--- config.mk ---
export PLATFORM = asap7
export DESIGN_NAME = link_sipo_full
export DESIGN_NICKNAME = d
export VERILOG_FILES = /design/src/rtl/link_sipo_full.sv
export SDC_FILE = /design/constraint.sdc
export NUM_CORES = 1
export LEC_CHECK = 0
export ABC_AREA = 1
export BUFFER_PORTS_ARGS = -buffer_cell BUFx2_ASAP7_75t_R
export CAP_MARGIN = 20
export CORE_MARGIN = 2
export CORE_UTILIZATION = 45
export CORNER = BC
export CTS_BUF_LIST = BUFx8_ASAP7_75t_R
export CTS_CLUSTER_SIZE = 16
export DETAILED_ROUTE_END_ITERATION = 6
export HOLD_SLACK_MARGIN = 6.0
export PLACE_DENSITY_LB_ADDON = 0.05
export SYNTH_ARGS = -nofsm -noshare
export SYNTH_HDL_FRONTEND = slang
export SYNTH_SLANG_ARGS = --single-unit
--- constraint.sdc ---
# times in ps, capacitances in fF
create_clock -name clk_i -period 590 [get_ports clk_i]
set_input_delay 29.5 -clock clk_i [delete_from_list [all_inputs] [get_ports clk_i]]
set_output_delay 29.5 -clock clk_i [all_outputs]
set_load 2 [all_outputs]
--- src/rtl/link_sipo_full.sv ---
// link_sipo_full: serial-in, parallel-out gearbox for the core-clock side of a DDR link receiver.
// Gathers els_p consecutive width_p-bit words from a valid/ready stream and presents them as a
// single els_p*width_p-bit word on a valid/yumi output. Each lane is a 2-entry FIFO, so the next
// packet can be gathered while the previous one waits for the consumer.
//
// Ports:
//   clk_i      core clock, rising-edge
//   reset_n_i  asynchronous active-low reset
//   v_i        input word valid
//   ready_o    a word can be accepted this cycle (registered state only)
//   data_i     serial input word
//   v_o        a full parallel word is available
//   data_o     parallel output word (concatenated lane heads)
//   yumi_i     consumer takes data_o this cycle; legal only while v_o=1
module link_sipo_full #(
   parameter int unsigned width_p    = 8,
   parameter int unsigned els_p      = 4,
   parameter bit          hi_to_lo_p = 1'b0
) (
   input  logic                       clk_i,
   input  logic                       reset_n_i,
   input  logic                       v_i,
   output logic                       ready_o,
   input  logic [width_p-1:0]         data_i,
   output logic                       v_o,
   output logic [els_p*width_p-1:0]   data_o,
   input  logic                       yumi_i
);

   localparam int unsigned IdxW = (els_p > 1) ? $clog2(els_p) : 1;

   logic [width_p-1:0] mem_q [els_p][2];
   logic [width_p-1:0] mem_d [els_p][2];
   logic [1:0]         cnt_q [els_p];
   logic [1:0]         cnt_d [els_p];
   logic [els_p-1:0]   rd_q, rd_d;
   logic [els_p-1:0]   wr_q, wr_d;
   logic [IdxW-1:0]    wr_idx_q, wr_idx_d;

   logic [els_p-1:0]   full;
   logic [els_p-1:0]   empty;
   logic [els_p-1:0]   enq;
   logic               accept;
   logic               deq;

   always_comb begin
      full  = '0;
      empty = '0;
      for (int k = 0; k < els_p; k++) begin
         full[k]  = (cnt_q[k] == 2'd2);
         empty[k] = (cnt_q[k] == 2'd0);
      end
   end

   assign ready_o = ~full[wr_idx_q];
   assign v_o     = ~|empty;
   assign accept  = v_i & ready_o;
   // An illegal yumi (v_o=0) is dropped here so it cannot corrupt lane state.
   assign deq     = yumi_i & v_o;

   always_comb begin
      mem_d    = mem_q;
      cnt_d    = cnt_q;
      rd_d     = rd_q;
      wr_d     = wr_q;
      wr_idx_d = wr_idx_q;
      enq      = '0;
      for (int k = 0; k < els_p; k++) begin
         enq[k] = accept & (wr_idx_q == IdxW'(k));
         if (enq[k]) begin
            mem_d[k][wr_q[k]] = data_i;
            wr_d[k]           = ~wr_q[k];
         end
         if (deq) begin
            rd_d[k] = ~rd_q[k];
         end
         // Enqueue and dequeue in the same cycle leave the count unchanged.
         cnt_d[k] = cnt_q[k] + {1'b0, enq[k]} - {1'b0, deq};
      end
      if (accept) begin
         if (wr_idx_q == IdxW'(els_p - 1)) begin
            wr_idx_d = '0;
         end else begin
            wr_idx_d = wr_idx_q + 1'b1;
         end
      end
   end

   always_ff @(posedge clk_i or negedge reset_n_i) begin
      if (!reset_n_i) begin
         for (int k = 0; k < els_p; k++) begin
            mem_q[k][0] <= '0;
            mem_q[k][1] <= '0;
            cnt_q[k]    <= '0;
         end
         rd_q     <= '0;
         wr_q     <= '0;
         wr_idx_q <= '0;
      end else begin
         mem_q    <= mem_d;
         cnt_q    <= cnt_d;
         rd_q     <= rd_d;
         wr_q     <= wr_d;
         wr_idx_q <= wr_idx_d;
      end
   end

   always_comb begin
      data_o = '0;
      for (int k = 0; k < els_p; k++) begin
         if (hi_to_lo_p) begin
            data_o[(els_p-1-k)*width_p +: width_p] = mem_q[k][rd_q[k]];
         end else begin
            data_o[k*width_p +: width_p] = mem_q[k][rd_q[k]];
         end
      end
   end

   yumi_only_when_valid : assert property (@(posedge clk_i) disable iff (!reset_n_i)
      yumi_i |-> v_o)
      else $error("link_sipo_full: yumi_i asserted while v_o=0");

endmodule

# Yosys cells after proc, flatten, opt, wreduce, memory -nomap -nowiden
# Index checks and enable logic that the tools add are counted.
# totals
register_bits	82
latch_bits	0
ramBits	0
rom_bits	0
input_bits	12
out_inout_bits	34
elab_cells	108
n_memories	0
# classes
add_sub_neg	9
n_mul	0
div	0
n_lt_le_gt_ge	13
n_eq_ne	7
shift	0
muxes	27
n_bitwise	23
reduce_logical	11
# ops
operator	n
8-bit two-way mux	16
16-bit bitwise mux	4
8-bit demux with 1-bit select	4
2-bit greater-or-equal comparator, second input constant	8
1-bit NOT with 2-bit output	8
2-bit equality test, second input constant	6
2-bit logical NOT	5
1-bit NOT	9
2-bit by 1-bit adder with 2-bit output	4
2-bit by 1-bit less-than comparator with 1-bit output, second input constant	4
2-bit by 1-bit subtractor with 2-bit output	4
1-bit bitwise AND	6
1-bit logical AND	4
4-bit OR reduction	1
2-bit by 3-bit less-than comparator with 1-bit output, second input constant	1
2-bit by 1-bit adder with 2-bit output, second input constant	1
1-bit binary-select mux with 2-bit select	1
2-bit by 1-bit equality test with 1-bit output, second input constant	1
2-bit two-way mux	1
1-bit logical NOT	1
1-bit two-way mux	1

# Logic depth before layout (Yosys ltp)
# Gate-level depths: netlist of run 1.
# logic_depth
word_depth	8
depth_mapped	11
mapped_depth_nobuf	9

# Worst setup path before layout of run 1
# Ideal clock, no wire load.
# synth_path
path_type	register -> register
startpoint	register wr_idx_q[1]
endpoint	register mem_q[21] (netlist name)
setup_time_ps	14.6
arrival_ps	222.4
t_required_ps	575.4
path_slack_ps	353.0
path_stages_with_launch	9
n_path_buf	1
period_less_slack_ps	237.0
cell_sequence	DFFASRHQNx1 -> NOR2x2 -> AOI22x1 -> AOI21x1 -> NAND2x2 -> NOR2x2 -> BUFx6f -> NOR2x1 -> AO21x2
# synth_via
elab_chain_cells	5
elab_cells_between_ends	6
cone_classes	eq/ne (1); mux (2); bitwise (3)
# synth_rtl
element	line_no	source
start: declaration	38	logic [IdxW-1:0] wr_idx_q, wr_idx_d;
start signal: assignment	104	wr_idx_q <= wr_idx_d;
1-bit binary-select mux with 2-bit select	55	assign ready_o = ~full[wr_idx_q];
1-bit two-way mux (not written as such)	55	
1-bit NOT	55	
1-bit bitwise AND	57	assign accept = v_i & ready_o;
1-bit bitwise AND *	69	enq[k] = accept & (wr_idx_q == IdxW'(k));
end signal: assignment	100	mem_q <= mem_d;
end: declaration	32	logic [width_p-1:0] mem_q [els_p][2];
# Mark *: on every way between the ends. The rest lies on a longest branch, timed or not. The select of a mux whose other input is x is not followed.
# A chain may end at the register's enable or synchronous reset.

# Final worst setup path of run 1
# layout_path
startpoint	register wr_idx_q[0]
endpoint	register mem_q[6] (netlist name)
# Same word-level chain as after synthesis.

==> results of run 1 <==
metrics by stage:
stage	total power (W)	area, um2	setup slack [ps]	utilization	hold WS, ps
5_1_grt	0.00139	73.1	242	0.535	10.8
4_1_cts	0.00135	73.1	256	0.535	11.8
6_report	0.00134	73.1	256	0.535	11.8
3_3_place_gp	0.00118	70.7	266	0.517	37.7
3_5_place_dp	0.00118	70.7	258	0.517	38.4
2_1_floorplan	0.00107	66.8	353	-	12.6
state kept, by name, indices dropped and copies added (netlist names):
signal	cells
cnt_q	8
rd_q	4
mem_q	64
wr_q	4
wr_idx_q	2
logic make-up after synthesis:
kind of cell / count (synthesis) / synth area share
AND/OR/NAND/NOR: 134 / 0.203
AO/OA/AOI/OAI: 115 / 0.182
flip-flops: 82 / 0.492
buffers and inverters: 73 / 0.0690
XOR/XNOR: 21 / 0.0533
other: 1 / 0.000692
cells in the final DEF (no fill, tap or decap), types with 2 or more instances in the layout:
| cell | count |
|---|---|
| BUFx2_ASAP7_75t_R | 48 |
| BUFx8_ASAP7_75t_R | 11 |
| NOR3x1_ASAP7_75t_R | 5 |
| AOI21x1_ASAP7_75t_R | 5 |
| AO21x2_ASAP7_75t_R | 48 |
| AO21x1_ASAP7_75t_R | 40 |
| AND3x1_ASAP7_75t_R | 8 |
| OAI21x1_ASAP7_75t_R | 9 |
| INVx2_ASAP7_75t_R | 2 |
| INVx4_ASAP7_75t_R | 3 |
| TIEHIx1_ASAP7_75t_R | 82 |
| NAND2x2_ASAP7_75t_R | 3 |
| AOI22x1_ASAP7_75t_R | 2 |
| NOR2x1_ASAP7_75t_R | 87 |
| DFFASRHQNx1_ASAP7_75t_R | 82 |
| XNOR2x2_ASAP7_75t_R | 4 |
| NOR2x2_ASAP7_75t_R | 9 |
| XOR2x2_ASAP7_75t_R | 17 |
| INVx1_ASAP7_75t_R | 51 |
| NAND2x1_ASAP7_75t_R | 21 |
| OA21x2_ASAP7_75t_R | 9 |
worst paths after layout:
check,startpoint,end,slack (ps),depth (start not counted)
min in group asynchronous,reset_n_i,mem_q[56],17,3
worst max register to register,wr_idx_q[0],mem_q[6],256,7
worst min register to register,mem_q[11],mem_q[11],48,2
worst max-delay path,wr_idx_q[0],mem_q[6],256,7
worst min-delay path,data_i[4],mem_q[4],12,2
max in group asynchronous,reset_n_i,mem_q[10],476,4
where the power goes:
| group | internal [W] | leakage [nW] | switching [W] |
|---|---|---|---|
| Sequential | 0.000376 | 9.68 | 0.000126 |
| Clock | 0.0000876 | 1.90 | 0.0000761 |
| Combinational | 0.000365 | 21.6 | 0.000307 |
| Total | 0.000829 | 33.1 | 0.000509 |
cell type report:
class                           instances  area [um2]  share of cell area
Clock buffer                           11        1.92              0.0263
Clock inverter                          4       0.321             0.00439
Inverter                               53        2.39              0.0327
Multi-Input combinational cell        270        27.7               0.379
Sequential cell                        82        31.1               0.425
Tap cell                               86        2.51              0.0343
Tie cell                               82        3.59              0.0490
Timing Repair Buffer                   49        3.59              0.0490
layer usage:
metal | vias up | part of all wire | track usage
M1 | 1498 | - | -
M2 | 2137 | 0.43 | 0.139
M3 | 148 | 0.46 | 0.106
M4 | 41 | 0.068 | 0.0152
M5 | 0 | 0.035 | 0.0218
M6 | 0 | 0 | 0
M7 | - | 0 | 0
worst max-delay path: stages, from the launching register on:
cell	delay (ps)
DFFASRHQNx1_ASAP7_75t_R	72
NOR2x2_ASAP7_75t_R	29
NAND2x1_ASAP7_75t_R	15
NAND2x1_ASAP7_75t_R	8
OAI21x1_ASAP7_75t_R	42
NOR2x1_ASAP7_75t_R	51
NAND2x1_ASAP7_75t_R	67
OA21x2_ASAP7_75t_R	28
timing repair:
item,CTS,global route
setup buffers,0,0
hold buffers,3,0
endpoints found under the setup margin,0,0
hold endpoints to repair,17,0
==> results.txt, run 1 <==
- Run status: complete, no violations
- Clock latency on the worst-skew pair, taken at its later pin, is 41 ps.
- For this run, the leading register cell type out of synthesis is DFFASRHQNx1_ASAP7_75t_R.
- Syn Area/Cell: 0.148 um2
- The detailed router finished its first iteration with 78 violations.
* Cell Rows: 43
- Summed over all nets, wire length on M3 after detailed routing comes to 532 um.
- The initial utilization of the core area, before any placement, comes to 0.463.
- In the detailed route, the total length drawn on M4 is 78 um.
- Number of register bits inferred by synthesis: 82
- Maximum number of pins on one net before global-route repair: 66
- The root buffer cell chosen for the clock tree is BUFx8_ASAP7_75t_R.
- Of the post-synthesis cell area, the dominant cell type holds 0.492.
- The final count of hold timing violations is 0.
* Sequential area share after synthesis: 0.492
* Number of inserted filler cells in the final layout: 753
- Port bufs: 45
* H-tree levels: 3
- Dominant cell by count in the synthesized netlist: NOR2x1_ASAP7_75t_R
- Peak clock frequency supported by timing: 2990 MHz
- Post-synthesis instance total: 426
- Slew @ Worst Pin: 164 ps
* Overall die height: 15.9 um
- After detailed routing, the total wire length is 1150 um.
- Clock Tree Buf Depth: 2
- Total clock buffers created by CTS: 9
- Routed length on M2: 494 um
* Wire per inst: 1.80 um
- Leading post-synthesis cells by instance count: NOR2x1_ASAP7_75t_R (87), DFFASRHQNx1_ASAP7_75t_R (82), INVx1_ASAP7_75t_R (51)
- The count of nets left with antenna violations once routing finished came out at 0.
- The routed design could run at a clock period as short as 334 ps.
- STA classifies the critical path startpoint as a flop.
* Ratio of routed vias to standard cells: 6.00
* Setup_tns: 0 ps
* Category of the worst setup path capture point: flop
- Synthesized cell area: 63.2 um2
- Synth warn: 1
- After clock tree synthesis, the clock-pin slew on the worst setup and hold paths is 14 ps.
- By startpoint and endpoint, the worst setup path is classified as reg -> reg.
* Worst Path Arrival: 361 ps
- For the final database, setup skew stands at 2.64 ps.
- The first detailed-routing pass took 3 iterations.
* Power per cell area: 18300 nW/um2
- By area the synthesized netlist is led by DFFASRHQNx1_ASAP7_75t_R (49%), NOR2x1_ASAP7_75t_R (12%), AO21x2_ASAP7_75t_R (7.7%).
- TritonCTS clock tree: built
- Number of nets in the layout: 559
- Io pins: 46
- The routed layout has 3824 vias.
- Compared with the post-synthesis result, the final layout area differs by 15.7%.
- Slew HR: 0.489
- The tightest min-delay check is of the in -> reg type.
- Summed over all instances, the cell type with the most area after synthesis is DFFASRHQNx1_ASAP7_75t_R.
- Total global routing overflow: 0
- Max-cap violations: 0
- Of the available clock period, the critical path in the final layout requires 0.567.
- The finished layout holds 637 standard cells, fillers aside.
- In this run, post-CTS repair resized a total of 0 instances.
- RSZ-0062 raised after global routing: false
- Cell variety after synth: 24
* Setup-violating endpoint count in the final report: 0
* Area of the die: 251 um2
- The first global-routing pass estimated 1830 um of wire.
* Number of placed instances with taps included: 619
- In the final layout, the share of cells above drive strength 1 is 0.285.
* Core area: 137 um2
- Peak supply drop: 4820 uV
- The final number of max-transition violations was 0.
- Summed over all cells, the static leakage comes to 33.1 nW.
- Global-route usage over all layers: 0.0573
* Number of global-route vias before repair: 3469
- Antenna Diode Count: 0
* Worst EP required: 617 ps
- HPWL after DPL: 802 um
- Die Width: 15.9 um
- Critical path fanouts, max: 16
- For this run, design rule violations remaining after detail routing come to 0.
- Clock Sink Count: 82
- Routability-driven placement finished with a final weighted congestion of 0.529.
- Synth async-reset ratio: 1.00
No activity file was read; power rests on OpenSTA's default activity.
==> run 2: changes to the inputs <==
Clock period 590 ps to 270 ps, I/O delays scaled along.
==> run 2 against run 1 <==
Compared with the run above: final cell count up 2.0%; flip-flop and latch count is the same; sequential share of layout area is 0.44 points lower; hold slack got worse by 8.0 ps; highest routed layer unchanged; core utilization is 0.55 points higher; final area rose by 1.0%; routed wire length shrank 0.61%; fmax rose by 31%; die area did not move; critical path depth up 1; first-iteration DRC count is 37% higher.
==> results.txt, run 2 (same netlist as run 1, synthesis figures left out) <==
* Run status: complete, no violations
- For this design the top-level I/O count stands at 46.
- The final number of max-transition violations came to 0.
* Routed wl M3: 544 um
- Setup Crit Path Kind: reg -> reg
* Most common cell type on the critical path: NOR2x2_ASAP7_75t_R
* Antenna-violating nets left: 0
- Share of the clock period used by the worst path after layout: 0.947
* CP startpoint kind: flop
* Area used by multi-input combinational logic: 27.7 um2
- Wire per inst: 1.75 um
- Number of inserted filler cells in the final layout: 780
- Wirelength, routed: 1140 um
- Count of unresolved DRC violations after routing: 0
- The final count of hold timing violations is 0.
- Global-route usage over all layers: 0.0586
* Number of global-route vias before repair: 3750
- Once layout is complete, the utilization of the core stands at 0.541.
- The worst path needs 256 ps of the cycle, external delays included.
- Data on the critical path is required at its endpoint by 297 ps.
- Data arrives at the worst endpoint at 283 ps.
- For flop-to-flop paths, the worst setup slack is 14 ps.
- Power dissipated by switching net loads: 0.00111 W
- Total global routing overflow: 0
- Commonest cells after routing, fill and taps aside: NOR2x1_ASAP7_75t_R (87), DFFASRHQNx1_ASAP7_75t_R (82), TIEHIx1_ASAP7_75t_R (82)
- Antenna Diode Count: 0
- More flip-flops sit in one register than any other, and that register is mem_q.
- Number of nets in the layout: 571
* Count of TritonRoute iterations in the first routing pass: 2
* Power per cell area: 39200 nW/um2
- Among all stages on the critical path, the largest delay is contributed by DFFASRHQNx1_ASAP7_75t_R.
* DRC violation total after the first TritonRoute iteration: 107
- For the worst-skew pair, the clock arrives at the later sink with an insertion delay of 41 ps.
- H-tree levels: 3
- Max-cap violations: 0
- The share of total power dissipated in sequential elements is 0.377.
* Clock share of power: 0.109
* Slew HR: 0.574
* Fraction of final layout cells sized beyond drive strength 1: 0.294
- After clock tree synthesis, the repair step resized 0 gates.
* Peak clock frequency supported by timing: 3910 MHz
* Setup-violating endpoint count in the final report: 0
- Critical path fanouts, max: 16
- Maximum cell stage delay along the critical path: 69 ps
* Clock-pin slew on the worst setup and hold paths: 13 ps
- Routed length on M2: 486 um
- Type of the most critical hold path: in -> async
- Combinational fraction of design power: 0.514
* Seq. cell area: 31.1 um2
* Number of placed instances with taps included: 624
* Hold-fix buffers, CTS: 10
* HPWL after DPL: 790 um
- The number of setup buffers added after CTS is 0.
- Routability-driven placement finished with a final weighted congestion of 0.519.
- The floorplan step set the die width to 15.9 um.
* Setup_tns: 0 ps
- Count of placed standard cells in the final layout, fillers left out: 650
- For this configuration, the core starts out at a cell density of 0.463.
- Cell internal power was estimated by the tool at 0.00179 W.
- For this design the static power due to leakage is 33.7 nW.
* Slew @ Worst Pin: 136 ps
- The first global-routing pass estimated 1880 um of wire.
- Cells traversed along the worst timing path: INVx5 -> NOR2x2 -> AOI22x1 -> AOI21x1 -> NAND2x2 -> NOR2x2 -> NOR2x1 -> AO21x2
- The largest registers in the layout are mem_q x64, cnt_q x8.
* Fraction of power spent switching nets: 0.382
- Clock skew on the completed layout was measured at 2.36 ps.
* Category of the worst setup path capture point: flop
* Clock Tree Buf Depth: 2
* Cell Rows: 43
- Total clock buffers created by CTS: 9
- Overall die height: 15.9 um
- Setup repair after global routing left no endpoint under its margin.
* Core area: 137 um2
- The worst-case IR drop observed on VDD is 11400 uV.
* Clock Sink Count: 82
- Clk Tree Root Cell: BUFx8_ASAP7_75t_R
* Synth-to-Final Area Change: 16.9%
* TritonCTS clock tree: built
- Maximum number of pins on one net before global-route repair: 46
* Commonest non-fill, non-tap cell in the layout: NOR2x1_ASAP7_75t_R
- Max FFs per register: 64
* Vias: 3911
- The die covers 251 um2.
* Port bufs: 45
- The highest layer touched by signal routing is M5.
- The routed design uses 68 um of M4 wire.
* Ratio of routed vias to standard cells: 6.02
## run 2: through the flow
stage	cell area, um2	power [W]	worst slack, ps	hold WS (ps)
6_report	73.9	0.00290	14.4	3.72
5_1_grt	73.9	0.00303	4.33	8.58
4_1_cts	73.9	0.00293	15.3	7.44
3_5_place_dp	71.2	0.00260	17.2	40.4
3_3_place_gp	71.2	0.00259	20.8	41.0
2_1_floorplan	66.8	0.00233	33.0	-3.40
## run 2: cell type report
| class | instances | share of cell area |
|---|---|---|
| multi-input combinational | 270 | 0.375 |
| tie | 82 | 0.0485 |
| clock inverter | 7 | 0.00493 |
| tap | 86 | 0.0339 |
| timing repair buffer | 61 | 0.0629 |
| inverter | 53 | 0.0324 |
| clock buffer | 9 | 0.0213 |
| sequential | 82 | 0.421 |
## run 2: critical path: cells and delay by family (launching register included)
kind / cells / cell delay, ps
and+or+nand+nor: 4 / 86
DFF: 1 / 69
buffers and inverters: 1 / 11
AOI/OAI and AO/OA: 3 / 70
## run 2: final timing paths
path / start / end / cells past startpoint
hold / removal: reset_n_i / mem_q[59] / 2
min in group clk_i: data_i[4] / mem_q[4] / 3
hold reg to reg: mem_q[11] / mem_q[11] / 2
setup reg to reg: wr_idx_q[0] / mem_q[40] / 8
max in group asynchronous: reset_n_i / mem_q[6] / 3
setup / recovery: wr_idx_q[0] / mem_q[40] / 8
## run 2: power groups by stage
stage	Combinational [W]	Sequential [W]	Clock (W)
after CTS	0.00151	0.00110	0.000324
after global placement	0.00149	0.00110	0
after detailed placement	0.00150	0.00111	0
after global routing	0.00157	0.00111	0.000340
after floorplan	0.00133	0.000999	0
final	0.00149	0.00109	0.000317
## run 2: per-layer routing
layer / up-vias / track usage
M7: - / 0
M6: 0 / 0
M5: 0 / 0.0208
M4: 39 / 0.0160
M3: 154 / 0.113
M2: 2195 / 0.137
M1: 1523 / -
==> run 3: changes to the inputs <==
Settings changed: REMOVE_ABC_BUFFERS from default to 1, SLEW_MARGIN from default to 20.
==> run 3 against run 2 <==
Compared with the run above: worst setup slack improved by 0.35 ps; global-route usage shrank 0.19 points; register-to-register slack hardly changed; core utilization increased by 0.32 points; clock power up 13%; non-clock buffer count up 2; die area is the same; hold slack improved by 2.7 ps; clock skew down 0.078 ps; first-iteration DRC count is 4.7% lower; sequential power about the same; combinational power hardly changed; critical path type unchanged; largest cell class unchanged.
==> results.txt, run 3 (same netlist as run 1, synthesis figures left out) <==
* Type of the most critical hold path: in -> async
- Latest clock arrival within the worst-skew pair: 41 ps
- Cell area reported after detailed placement: 71.3 um2
- Global-route usage over all layers: 0.0567
- Clock-pin slew on the worst setup and hold paths: 13 ps
* Worst setup timing slack at the placement stage: 17.4 ps
* Max-cap violations: 0
- Total power: 0.00294 W
* Area used by multi-input combinational logic: 27.7 um2
- For this configuration, the core starts out at a cell density of 0.463.
- The worst setup path is of the reg -> reg kind.
- Setup ws final: 14.7 ps
- Wire per inst: 1.74 um
* Ratio of routed vias to standard cells: 6.06
* Worst Path Arrival: 282 ps
- Commonest non-fill, non-tap cell in the layout: NOR2x1_ASAP7_75t_R
- Run status: complete, no violations
- In the final layout, the share of cells above drive strength 1 is 0.304.
* Total non-filler cell area in the finished layout: 74.3 um2
- The number of setup buffers added after CTS is 0.
- Max Transition Viols Final: 0
- Clock Tree Buf Depth: 2
- Register-to-Register Path Depth: 8
* Worst setup skew after layout: 2.28 ps
- Setup violations remaining at the end of the flow were counted as 0.
- The number of buffers and inverters on the critical path is 1.
- The critical path ends at mem_q[53].
* Max FFs per register: 64
* Peak supply drop: 12000 uV
- The tree is rooted in a BUFx8_ASAP7_75t_R.
- For this run, the slowest stage of the critical path takes 68 ps.
- In the final layout, flip-flops and latches occupy 31.1 um2.
* Worst EP required: 297 ps
- In this run the number of H-tree levels came out at 3.
* Clock Sink Count: 82
- Biggest regs: mem_q x64, cnt_q x8
- The floorplan step set the die height to 15.9 um.
* Number of nets in the layout: 573
- Power per cell area: 39600 nW/um2
* RSZ-0062 raised after global routing: false
- Most common cell type on the critical path: NOR2x2_ASAP7_75t_R
- Biggest register: mem_q
* TritonCTS clock tree: built
* Synth-to-Final Area Change: 17.6%
- Critical path startpoint: wr_idx_q[0]
- The first detailed-routing pass ran for 4 iterations.
* Critical R2R Launch: wr_idx_q[0]
- Path length in cells of the critical path: 8
- Summing over every cut layer, the via total after detailed routing is 3950.
- Number of placed instances with taps included: 626
- On the critical path the largest part of the delay comes from simple AND/OR/NAND/NOR gates.
- For this design the static power due to leakage is 34.1 nW.
* Final count of hold timing violations: 0
- Maximum number of pins on one net before global-route repair: 39
* Die Width: 15.9 um
- Measured against its own limit, the worst slew margin works out to 0.581.
- Global routing finished with a remaining overflow of 0.
- Of all nets on the critical path, the largest fanout is 16.
- Wirelength, routed: 1130 um
- The die covers 251 um2.
- Commonest cells after routing, fill and taps aside: NOR2x1_ASAP7_75t_R (87), DFFASRHQNx1_ASAP7_75t_R (82), TIEHIx1_ASAP7_75t_R (82)
- Detailed placement finished with a half-perimeter wire length of 804 um.
- Routability-driven placement finished with a final weighted congestion of 0.512.
- The first global-routing pass estimated 1810 um of wire.
- In this run the remaining antenna-violating nets after routing total 0.
* Share of the clock period used by the worst path after layout: 0.945
- STA classifies the critical path startpoint as a flop.
- The worst register-to-register path ends at mem_q[53].
- Worst-path cell with the longest stage delay: DFFASRHQNx1_ASAP7_75t_R
- After filler insertion, the fill cell instance count of the layout stands at 756.
- After the first detailed-routing iteration, the DRC count stood at 102.
- Port bufs: 45
- Core area: 137 um2
- Count of unresolved DRC violations after routing: 0
* Setup_tns: 0 ps
- Derived from the worst setup path, the maximum achievable clock frequency is 3920 MHz.
* Count of placed standard cells in the final layout, fillers left out: 652
- Internal reg-to-reg setup slack: 15 ps
* Number of global-route vias before repair: 3631
- Clock period minus final worst setup slack: 255 ps
- 0 antenna diodes ended up in the layout.
- The worst setup path is captured at a flop.
- Cell Rows: 43
- Slew @ Worst Pin: 134 ps
- Walking the worst path, the cells encountered are INVx5 -> NOR2x2 -> AOI22x1 -> AOI21x1 -> NAND2x2 -> NOR2x2 -> NOR2x1 -> AO21x2.
- The number of clock buffers added by TritonCTS is 9.
* Io pins: 46
## run 3: changes by cell type in the layout (fill, tap and decap cells not counted)
cell and change:
BUFx3_ASAP7_75t_R +3, BUFx6f_ASAP7_75t_R -1, INVx3_ASAP7_75t_R +2, BUFx8_ASAP7_75t_R +2, INVx1_ASAP7_75t_R -4
## run 3: power by group
group	internal (W)	switching [W]	leakage, nW
logic	0.000814	0.000673	22.5
registers	0.000820	0.000275	9.68
clock network	0.000192	0.000168	1.89
## run 3: worst reg2reg max path: cells and delay by family, from the launching register on
kind	cells	stage delay (ps)
simple gates	4	91
compound gates	3	71
flops	1	68
buf+inv	1	11
## run 3: metrics by stage
stage	hold slack [ps]	utilization
CTS	8.02	0.544
detailed placement	41.5	0.522
finish	6.39	0.544
floorplan	-3.40	-
global route	7.10	0.544
global placement	41.3	0.522
## run 3: what timing repair did
action / CTS / global route
hold endpoints to repair: 96 / 0
resized for setup: 0 / 0
hold buffers: 10 / 0
## run 3: cell type report
type | instances | share of cell area
Tap cell | 86 | 0.0337
Inverter | 53 | 0.0322
Clock inverter | 5 | 0.00451
Multi-Input combinational cell | 270 | 0.373
Clock buffer | 11 | 0.0259
Tie cell | 82 | 0.0483
Timing Repair Buffer | 63 | 0.0641
Sequential cell | 82 | 0.418
## run 3: how the worst min path moves through the flow
stage                   start  endpoint  slack (ps)
floorplan           reset_n_i  cnt_q[0]          -3
global placement    data_i[5]  mem_q[5]          41
detailed placement  data_i[7]  mem_q[7]          42
CTS                 data_i[2]  mem_q[2]           8
global route        data_i[2]  mem_q[2]           7
finish              reset_n_i  cnt_q[6]           6
## run 3: routing by layer
metal	wire length, um	global-route usage
M2	475	0.129
M3	554	0.111
M4	61	0.0167
M5	42	0.0208
M6	0	0
M7	0	0
